`src/rtl/fetch_stage.sv`:
```
// fetch_stage: owns the program counter, keeps at most one instruction-memory
// read in flight, and presents the fetched instruction and its PC to IF/ID.
// Responses belonging to fetches abandoned by a redirect are dropped in DRAIN.
module fetch_stage #(
  parameter logic [31:0] RESET_PC = 32'h0000_0000
) (
  input  logic        clk,
  input  logic        reset,
  input  logic        stall,
  input  logic        redirect,
  input  logic [31:0] redirect_pc,
  output logic        imem_req,
  output logic [31:0] imem_addr,
  input  logic        imem_rvalid,
  input  logic [31:0] imem_rdata,
  output logic [31:0] Instr_F,
  output logic [31:0] PC_F,
  output logic        valid_F
);

  localparam logic [1:0] ST_REQ   = 2'd0;
  localparam logic [1:0] ST_WAIT  = 2'd1;
  localparam logic [1:0] ST_DRAIN = 2'd2;

  logic [1:0]  state_q, state_d;
  logic [31:0] pc_q, pc_d;
  logic [31:0] instr_q, instr_d;
  logic [31:0] pcf_q, pcf_d;
  logic        valid_q, valid_d;

  logic        slot_free;
  logic        consumed;
  logic        issue;
  logic [31:0] redirect_tgt;

  // Output-slot occupancy and request issue decision
  always_comb begin
    consumed     = valid_q && !stall;
    slot_free    = !valid_q || !stall;
    issue        = reset && (state_q == ST_REQ) && slot_free && !redirect;
    redirect_tgt = redirect_pc & ~32'h0000_0003;
  end

  assign imem_req  = issue;
  assign imem_addr = pc_q;
  assign Instr_F   = instr_q;
  assign PC_F      = pcf_q;
  assign valid_F   = valid_q;

  // Next-state logic: redirect first, then per-state fetch sequencing
  always_comb begin
    state_d = state_q;
    pc_d    = pc_q;
    instr_d = instr_q;
    pcf_d   = pcf_q;
    valid_d = valid_q;

    if (redirect) begin
      pc_d    = redirect_tgt;
      valid_d = 1'b0;
      case (state_q)
        // A response arriving with the redirect retires the outstanding
        // fetch, so nothing is left to drain (applies in DRAIN as well).
        ST_WAIT:  state_d = imem_rvalid ? ST_REQ : ST_DRAIN;
        ST_DRAIN: state_d = imem_rvalid ? ST_REQ : ST_DRAIN;
        default:  state_d = ST_REQ;
      endcase
    end else begin
      case (state_q)
        ST_REQ: begin
          if (issue) begin
            state_d = ST_WAIT;
            if (consumed) begin
              valid_d = 1'b0;
            end
          end
        end
        ST_WAIT: begin
          if (imem_rvalid) begin
            instr_d = imem_rdata;
            pcf_d   = pc_q;
            valid_d = 1'b1;
            pc_d    = pc_q + 32'd4;
            state_d = ST_REQ;
          end else if (consumed) begin
            valid_d = 1'b0;
          end
        end
        ST_DRAIN: begin
          if (imem_rvalid) begin
            state_d = ST_REQ;
          end
        end
        default: begin
          state_d = ST_REQ;
        end
      endcase
    end
  end

  // State registers with synchronous active-low reset
  always_ff @(posedge clk) begin
    if (!reset) begin
      state_q <= ST_REQ;
      pc_q    <= RESET_PC;
      instr_q <= '0;
      pcf_q   <= '0;
      valid_q <= 1'b0;
    end else begin
      state_q <= state_d;
      pc_q    <= pc_d;
      instr_q <= instr_d;
      pcf_q   <= pcf_d;
      valid_q <= valid_d;
    end
  end

endmodule

```
`config.mk`:
```
export PLATFORM = asap7
export DESIGN_NAME = fetch_stage
export DESIGN_NICKNAME = d
export VERILOG_FILES = /design/src/rtl/fetch_stage.sv
export SDC_FILE = /design/constraint.sdc
export NUM_CORES = 1
export LEC_CHECK = 0
export BUFFER_PORTS_ARGS = -buffer_cell BUFx4_ASAP7_75t_R
export CORE_UTILIZATION = 54
export CORNER = TC
export CTS_BUF_LIST = BUFx2_ASAP7_75t_R BUFx4_ASAP7_75t_R BUFx8_ASAP7_75t_R
export DETAILED_ROUTE_END_ITERATION = 12
export PLACE_DENSITY = 0.84
export SLEW_MARGIN = 0
export SYNTH_ARGS = -nofsm -noshare
export SYNTH_HDL_FRONTEND = slang
export SYNTH_SLANG_ARGS = --single-unit
```
`constraint.sdc`:
```
# times in ps, capacitances in fF
create_clock -name clk -period 379 [get_ports clk]
set_input_delay 37.9 -clock clk [delete_from_list [all_inputs] [get_ports clk]]
set_output_delay 37.9 -clock clk [all_outputs]
set_load 10 [all_outputs]
```
==> results.toml, run 1 <==
[clocking]
clkTransAtPathRegs_ps = 32
numCtsBuffers = 9
post_cts_resized = 0
cts_sinks = 95
cts_tree = "built"
htreeDepth = 3
clockBufferDepth = 2
postCtsSetupBuffers = 0
clock-root-buffer = "BUFx4"
worstSkewPairLatency_ps = 68

[synth]
async_reset_ff_share_pct = 0
syn_area_per_cell_sq_um = 0.123
synthAdderAreaFrac_pct = 0
yosys-top-cells-area = "DFFHQNx1 42%, OA211x2 13%, AO21x1 10%"
synth_comb_area_leader = "compound AO/OA/AOI/OAI gates"
ys.flop_type = "DFFHQNx1"
ys_ff_latch = 95
synth_top_area_cell = "DFFHQNx1"
netlist_area_sq_um = 66.1
synthDominantCellAreaShare_pct = 41.9
synth-simple-area-share_pct = 13.2
ys_warn_count = 1
seq_area_frac_synth_pct = 41.9
synth_compound_area_share_pct = 29.9
ys_types = 28
synthXorXnorAreaFrac_pct = 2.71
syn_inst = 535

[status]
outcome = "completed"

[setup_path]
crit_path_start_kind = "flop"
cp.buffers_inverters = 1
worst-path-max-fanout = 18
critPathMostFrequentCell = "OR4x1"
crit_family = "simple AND/OR/NAND/NOR gates"
required_ps = 445
cpMaxStageDelayCell = "DFFHQNx1"
critPathMaxStageDelay_ps = 77
path_class = "reg -> reg"
crit_start = "imem_addr[5]$_SDFFE_PN0P_"
path_cells = "OR5x2 -> OR4x1 -> BUFx3 -> OR4x1 -> XNOR2x1 -> OA211x2"
end_kind = "flop"
timing.rr.start = "imem_addr[5]$_SDFFE_PN0P_"
arrival_ps = 396

[pwr]
switchingPower_mw = 0.219
comb_power_share_pct = 25.1
power_density_nw_per_um2 = 7870
p_clk_share_pct = 26.4
power_frac_seq_pct = 48.6
internal_power_mw = 0.445
swShare_pct = 33.0
ir_drop_mv = 4.52
p_leak_nw = 86.9

[routing]
drt-pass1-iter-count = 3
drcViolationCount = 0
route.vias.total = 5462
ant_nets = 0
vias_per_cell = 7.19
wl_per_cell_um = 2.08
drt-total-wl_mm = 1.58
drt_iter0_markers = 153

[global_route]
grt_pass1_vias = 5077
grt_max_degree = 49
m3_usage_pct = 20.3
use_m2_pct = 26.8
grt_busiest_layer = "M2"
track_usage_pct = 11.2
grt_pass1_wl_mm = 2.46
gr-total-overflow = 0
gr-usage-m4_pct = 3.67

[timing]
min_period_ps = 330
tns_ps = 0
fin_worst_skew_ps = 6.01
drv_slew = 0
fin_ws_ps = 48.8
setup_viol = 0
whs_ps = 5.07
layout_worst_path_cycle_share_pct = 87.1
tightest_slew_ps = 121
hold_viol_final = 0
max_freq_mhz = 3030
rsz0062_at_grt = "no"
maxSlewHeadroom_pct = 62.3

[placement]
hpwl_mm = 1.14
gp_congestion = 0.581
dpl_worst_slack_ps = 58.4
io_buffer_count = 160

[die]
num_rows = 40
die_h_um = 13.1
start_util_pct = 55.5
die_width_um = 13.1
pin_count = 167
core_sq_um = 119
die_area_sq_um = 171

[finish]
diodes = 0
fin_nets = 744
multiInputGateArea_sq_um = 30.3
syn_to_final_growth_pct = 27.6
fill_cells = 608
regArea_sq_um = 27.7
drive_gt1_share_pct = 46.3

[run]
max_cap_violations = 0

[min_path]
hold_start = "imem_rdata[28]"
hold_path_class = "in -> reg"
cell usage in the layout (no fill, tap or decap), drive strengths merged:
| master | synthesis | routed |
|---|---|---|
| AO32 | 5 | 5 |
| AND2 | 14 | 14 |
| NAND2 | 7 | 7 |
| INV | 98 | 103 |
| CKINVDC | 0 | 1 |
| OR4 | 16 | 16 |
| BUF | 47 | 183 |
| OAI21 | 7 | 7 |
| NOR3 | 1 | 1 |
| AO221 | 1 | 1 |
| OA211 | 72 | 72 |
| OA21 | 23 | 23 |
| OR2 | 6 | 6 |
| AND3 | 14 | 14 |
| AOI21 | 2 | 2 |
| AOI211 | 3 | 3 |
| AND4 | 2 | 2 |
| AO21 | 77 | 77 |
| OR3 | 17 | 17 |
| TIELO | 1 | 4 |
| XNOR2 | 11 | 11 |
| DFFHQN | 95 | 95 |
| OR5 | 9 | 9 |
| NOR2 | 7 | 7 |
Yosys cell counts, drive strengths merged, types with 9 or more instances:
library cell  instances
OR3                  17
AO21                 77
INV                  98
AND2                 14
XNOR2                11
DFFHQN               95
BUF                  47
OA21                 23
OA211                72
OR5                   9
OR4                  16
AND3                 14
state kept, by name, indices dropped and copies added (netlist names):
register	count
Instr_F	32
PC_F	30
imem_addr	30
state_q	2
valid_F	1
repair_timing:
action,4_1_cts,5_1_grt
hold buffers,1,4
setup endpoints to repair,0,0
hold endpoints to repair,1,4
area by class of cell:
cell class	instances	area share, %
clock buffers	10	1.30
well taps	80	2.77
multi-input cells	294	36.0
inverters	98	5.10
tie cells	4	0.208
repair buffers	173	20.8
flip-flops and latches	95	32.9
clock inverters	6	1.00
kinds of logic (layout without fill, tap and decap cells):
group / after synthesis / in the layout
AND/OR/NAND/NOR: 93 / 93
XOR/XNOR: 11 / 11
flip-flops: 95 / 95
other: 1 / 4
AO/OA/AOI/OAI: 190 / 190
buffers and inverters: 145 / 287
per-stage QoR:
| step | area (sq um) | std cells | total power, mW | utilization, % |
|---|---|---|---|---|
| 4_1_cts | 84.0 | 756 | 0.664 | 70.6 |
| 5_1_grt | 84.3 | 760 | 0.680 | 70.8 |
| 2_1_floorplan | 66.2 | 538 | 0.453 | - |
| 6_report | 84.3 | 760 | 0.663 | 70.8 |
| 3_3_place_gp | 82.0 | 739 | 0.499 | 68.9 |
| 3_5_place_dp | 82.0 | 739 | 0.500 | 68.9 |
worst paths after layout:
| path | slack, ps | cells past startpoint | endpoint |
|---|---|---|---|
| hold / removal | 5 | 2 | Instr_F[28]$_SDFFE_PN0P_ |
| hold reg to reg | 84 | 2 | imem_addr[16]$_SDFFE_PN0P_ |
| setup reg to reg | 49 | 6 | imem_addr[25]$_SDFFE_PN0P_ |
| setup / recovery | 49 | 6 | imem_addr[25]$_SDFFE_PN0P_ |
routing by layer:
metal / wire, um / vias to the layer above
M1: - / 2106
M2: 584 / 2810
M3: 712 / 432
M4: 187 / 114
M5: 99 / 0
M6: 0 / 0
M7: 0 / -
power groups by stage:
stage               Clock (mW)  Sequential (mW)  Combinational [mW]
floorplan                    0            0.333               0.120
global placement             0            0.335               0.164
detailed placement           0            0.335               0.165
CTS                      0.176            0.322               0.166
global route             0.186            0.323               0.171
finish                   0.175            0.322               0.166
Note: power is estimated with default switching activity, not from simulation.
==> inputs of run 2 (changes only) <==
Settings changed: CELL_PAD_IN_SITES_DETAIL_PLACEMENT from default to 0, CELL_PAD_IN_SITES_GLOBAL_PLACEMENT from default to 1, CORE_UTILIZATION 54 to 40, CTS_CLUSTER_DIAMETER from default to 30, PLACE_DENSITY 0.84 to default, PLACE_DENSITY_LB_ADDON from default to 0.1.
==> run 2 against run 1 <==
Net effect:
- via count shrank 1.2%
- first-iteration DRC count shrank 5.9%
- hold slack gained 3.1 ps
- setup slack gained 2.4 ps
- highest routed layer unchanged
==> results.toml, run 2 (synthesized netlist as in run 1, its figures left out) <==
[status]
outcome = "completed"

[timing]
fin_worst_skew_ps = 4.31
tns_ps = 0
setup_viol = 0
hold_viol_final = 0
maxSlewHeadroom_pct = 62.0
tightest_slew_ps = 122
drv_slew = 0
rsz0062_at_grt = "no"
layout_worst_path_cycle_share_pct = 86.5
max_freq_mhz = 3050
min_period_ps = 328

[pwr]
swShare_pct = 31.4
power_density_nw_per_um2 = 7740
power_frac_seq_pct = 49.6
comb_power_share_pct = 25.5
p_clk_share_pct = 24.9
switchingPower_mw = 0.204
ir_drop_mv = 2.31
internal_power_mw = 0.447
p_leak_nw = 86.7

[setup_path]
arrival_ps = 388
worst-path-max-fanout = 18
end_kind = "flop"
required_ps = 440
crit_path_start_kind = "flop"
path_class = "reg -> reg"

[placement]
placed_cells = 754
gp_congestion = 0.565
io_buffer_count = 160
hpwl_mm = 1.21

[clocking]
htreeDepth = 3
clkTransAtPathRegs_ps = 28
cts_sinks = 95
worstSkewPairLatency_ps = 65
cts_tree = "built"
postCtsSetupBuffers = 0
numCtsBuffers = 9
clock-root-buffer = "BUFx4"
clockBufferDepth = 2

[routing]
ant_nets = 0
drt-total-wl_mm = 1.68
drt_iter0_markers = 144
drt-pass1-iter-count = 4
top_layer = "M5"
wl_m3_um = 715
vias_per_cell = 7.02
route.vias.total = 5399
m4_length_um = 131
m2Wirelength_um = 727
wl_per_cell_um = 2.19
drcViolationCount = 0

[finish]
syn_to_final_growth_pct = 27.3
largest_reg_flops = 32
fin_cells = 769
multiInputGateArea_sq_um = 30.3
regArea_sq_um = 27.7
diodes = 0
fill_cells = 937
drive_gt1_share_pct = 45.9
layout_common_cells = "169 x BUFx4, 97 x INVx1, 95 x DFFHQNx1, 77 x AO21x1, 72 x OA211x2"
fin_nets = 741
final_common_cell = "BUFx4"

[die]
die_h_um = 14.9
die_width_um = 14.9
num_rows = 47
die_area_sq_um = 221
core_sq_um = 162
start_util_pct = 40.7
pin_count = 167

[min_path]
hold_path_class = "in -> reg"

[run]
max_cap_violations = 0

[global_route]
track_usage_pct = 9.20
gr-total-overflow = 0
grt_max_degree = 49
grt_pass1_vias = 5085
grt_pass1_wl_mm = 2.63
[run 2: cell count changes in the layout (fill, tap and decap cells not counted)]
cell          change
INVx2             -1
INVx4             +1
BUFx6f            +1
BUFx2             -4
CKINVDCx5p33      -1
BUFx8             +1
INVx6             -4
INVx3             +2
[run 2: per-stage QoR]
stage	hold slack (ps)	setup WS, ps	utilization [%]	total power, mW	area, sq um
floorplan	45.2	70.9	-	0.453	66.2
global placement	71.2	59.2	50.8	0.501	82.5
detailed placement	71.9	58.5	50.8	0.502	82.5
CTS	6.03	51.8	51.8	0.655	84.1
global route	2.42	41.9	51.8	0.669	84.1
finish	8.22	51.1	51.8	0.651	84.1
[run 2: critical path, stage by stage (launching register included)]
cell and delay, ps:
DFFHQNx1 75, OR5x2 68, OR4x1 39, BUFx3 35, OR4x1 48, XNOR2x1 23, OA211x2 31
[run 2: layout make-up]
class / count / area share, %
Sequential cell: 95 / 32.9
Clock inverter: 3 / 0.277
Multi-Input combinational cell: 294 / 36.1
Inverter: 98 / 5.11
Tie cell: 4 / 0.208
Clock buffer: 11 / 1.51
Tap cell: 94 / 3.26
Timing Repair Buffer: 170 / 20.6
[run 2: what timing repair did]
item	in CTS	in global routing
hold endpoints to repair	1	0
hold buffers	1	0
endpoints found under the setup margin	0	0
gates resized for setup	0	0
[run 2: routing by layer]
layer | global-route usage, % | up-vias
M6 | 0 | 0
M1 | - | 2099
M3 | 15.9 | 339
M2 | 22.9 | 2857
M4 | 2.26 | 104
M7 | 0 | -
M5 | 4.38 | 0
[run 2: power by group through the flow]
stage	Combinational (mW)	Clock, mW	Sequential (mW)
after detailed placement	0.166	0	0.335
final	0.166	0.162	0.323
after CTS	0.167	0.165	0.322
after global placement	0.166	0	0.335
after global routing	0.172	0.174	0.323
after floorplan	0.120	0	0.333
[run 2: path summary, 6_finish.rpt]
path	slack [ps]	startpoint	end	depth (start not counted)
setup / recovery	51	imem_addr[5]$_SDFFE_PN0P_	imem_addr[25]$_SDFFE_PN0P_	6
hold / removal	8	imem_rdata[17]	Instr_F[17]$_SDFFE_PN0P_	2
setup reg to reg	51	imem_addr[5]$_SDFFE_PN0P_	imem_addr[25]$_SDFFE_PN0P_	6
hold reg to reg	85	imem_addr[31]$_SDFFE_PN0P_	imem_addr[31]$_SDFFE_PN0P_	3
==> inputs of run 3 (changes only) <==
Settings changed: PLACE_DENSITY from default to 0.82, PLACE_DENSITY_LB_ADDON 0.1 to default.
==> run 3 against run 2 <==
Net effect:
- critical path type unchanged
- maximum frequency is 0.48% higher
- clock skew is 0.28 ps lower
- sequential share of layout area is 0.10 points higher
- die area stayed put
- largest power group unchanged
- largest cell class unchanged
- highest routed layer unchanged
- via count is 0.48% higher
- non-clock buffer count is 2 lower
- wire length is 1.1% lower
- global-route usage hardly changed
==> results.toml, run 3 (synthesized netlist as in run 1, its figures left out) <==
[status]
outcome = "completed"

[finish]
post-route-util_pct = 51.6
fin_nets = 739
layout_common_cells = "169 x BUFx4, 97 x INVx1, 95 x DFFHQNx1, 77 x AO21x1, 72 x OA211x2"
largest_reg_flops = 32
fin_cells = 767
fill_cells = 885
syn_to_final_growth_pct = 26.9
final_common_cell = "BUFx4"
diodes = 0
drive_gt1_share_pct = 45.8

[die]
die_area_sq_um = 221
core_sq_um = 162
pin_count = 167
start_util_pct = 40.7
die_width_um = 14.9
die_h_um = 14.9
num_rows = 47

[setup_path]
worst-path-max-fanout = 18
path_cells = "OR5x2 -> OR4x1 -> BUFx3 -> OR3x1 -> OA211x2 -> OA21x2"
crit_path_start_kind = "flop"
required_ps = 442
critPathMaxStageDelay_ps = 72
arrival_ps = 390
end_kind = "flop"
cpMaxStageDelayCell = "OR5x2"
path_class = "reg -> reg"

[clocking]
clkTransAtPathRegs_ps = 26
htreeDepth = 3
postCtsSetupBuffers = 0
clockBufferDepth = 2
numCtsBuffers = 9
worstSkewPairLatency_ps = 65
cts_sinks = 95
clock-root-buffer = "BUFx4"
cts_tree = "built"

[timing]
hold_viol_final = 0
tns_ps = 0
rsz0062_at_grt = "no"
fin_worst_skew_ps = 4.03
setup_viol = 0
drv_slew = 0
maxSlewHeadroom_pct = 60.4
layout_worst_path_cycle_share_pct = 86.1
tightest_slew_ps = 127
min_period_ps = 326
max_freq_mhz = 3060

[routing]
drcViolationCount = 0
drt-total-wl_mm = 1.66
ant_nets = 0
drt_iter0_markers = 144
top_layer = "M5"
m4_length_um = 153
drt-pass1-iter-count = 4
wl_m3_um = 750
m2Wirelength_um = 649
wl_per_cell_um = 2.17
vias_per_cell = 7.07
route.vias.total = 5425

[min_path]
hold_path_class = "in -> reg"

[placement]
hpwl_mm = 1.20
gp_congestion = 0.558
placed_cells = 752
io_buffer_count = 160

[global_route]
track_usage_pct = 9.17
grt_pass1_vias = 5168
grt_pass1_wl_mm = 2.63
grt_max_degree = 67
gr-total-overflow = 0

[pwr]
swShare_pct = 30.7
power_density_nw_per_um2 = 7720
p_leak_nw = 86.2
internal_power_mw = 0.448
p_clk_share_pct = 24.6
switchingPower_mw = 0.199
power_frac_seq_pct = 49.8
ir_drop_mv = 1.71
comb_power_share_pct = 25.6

[run]
max_cap_violations = 0
run 3: metal layers:
layer	vias to the layer above	GRT usage [%]
M7	-	0
M6	0	0
M5	0	4.66
M4	122	2.57
M3	378	16.8
M2	2830	21.1
M1	2095	-
run 3: final timing paths:
kind                                    from                          to  slack (ps)  cells past startpoint
setup / recovery   imem_addr[9]$_SDFFE_PN0P_  imem_addr[28]$_SDFFE_PN0P_          53                      6
setup reg to reg   imem_addr[9]$_SDFFE_PN0P_  imem_addr[28]$_SDFFE_PN0P_          53                      6
hold reg to reg   imem_addr[16]$_SDFFE_PN0P_  imem_addr[16]$_SDFFE_PN0P_          83                      2
hold / removal                imem_rdata[10]    Instr_F[10]$_SDFFE_PN0P_           9                      2
run 3: worst max-delay path: cells and delay by family (launching register included):
family	cells	cell delay, ps
compound gates	2	63
buf+inv	1	35
simple gates	3	152
flops	1	69
run 3: layout make-up:
cell class	count	area, sq um	area share, %
tap	94	2.74	3.27
tie	4	0.175	0.209
clock inverter	1	0.0583	0.0696
timing repair buffer	168	17.1	20.4
clock buffer	13	1.41	1.69
multi-input combinational	294	30.3	36.2
sequential	95	27.7	33.0
inverter	98	4.30	5.13
run 3: metrics by stage:
stage	hold slack [ps]	setup slack [ps]	cell area (sq um)	power (mW)
after floorplan	45.2	70.9	66.2	0.453
after global placement	73.8	61.1	82.3	0.500
after detailed placement	73.7	59.0	82.3	0.501
after CTS	6.64	55.8	83.8	0.651
after global routing	4.28	45.6	83.8	0.665
final	9.02	52.7	83.8	0.647
run 3: power groups by stage:
stage               clock network [mW]  logic [mW]  registers, mW
floorplan                            0       0.120          0.333
global placement                     0       0.165          0.335
detailed placement                   0       0.166          0.335
CTS                              0.162       0.166          0.322
global route                     0.171       0.171          0.323
finish                           0.159       0.166          0.322
run 3: what timing repair did:
action                                  in CTS  in global routing
resized for setup                            0                  0
hold endpoints to repair                     1                  0
endpoints found under the setup margin       0                  0
hold buffers                                 1                  0
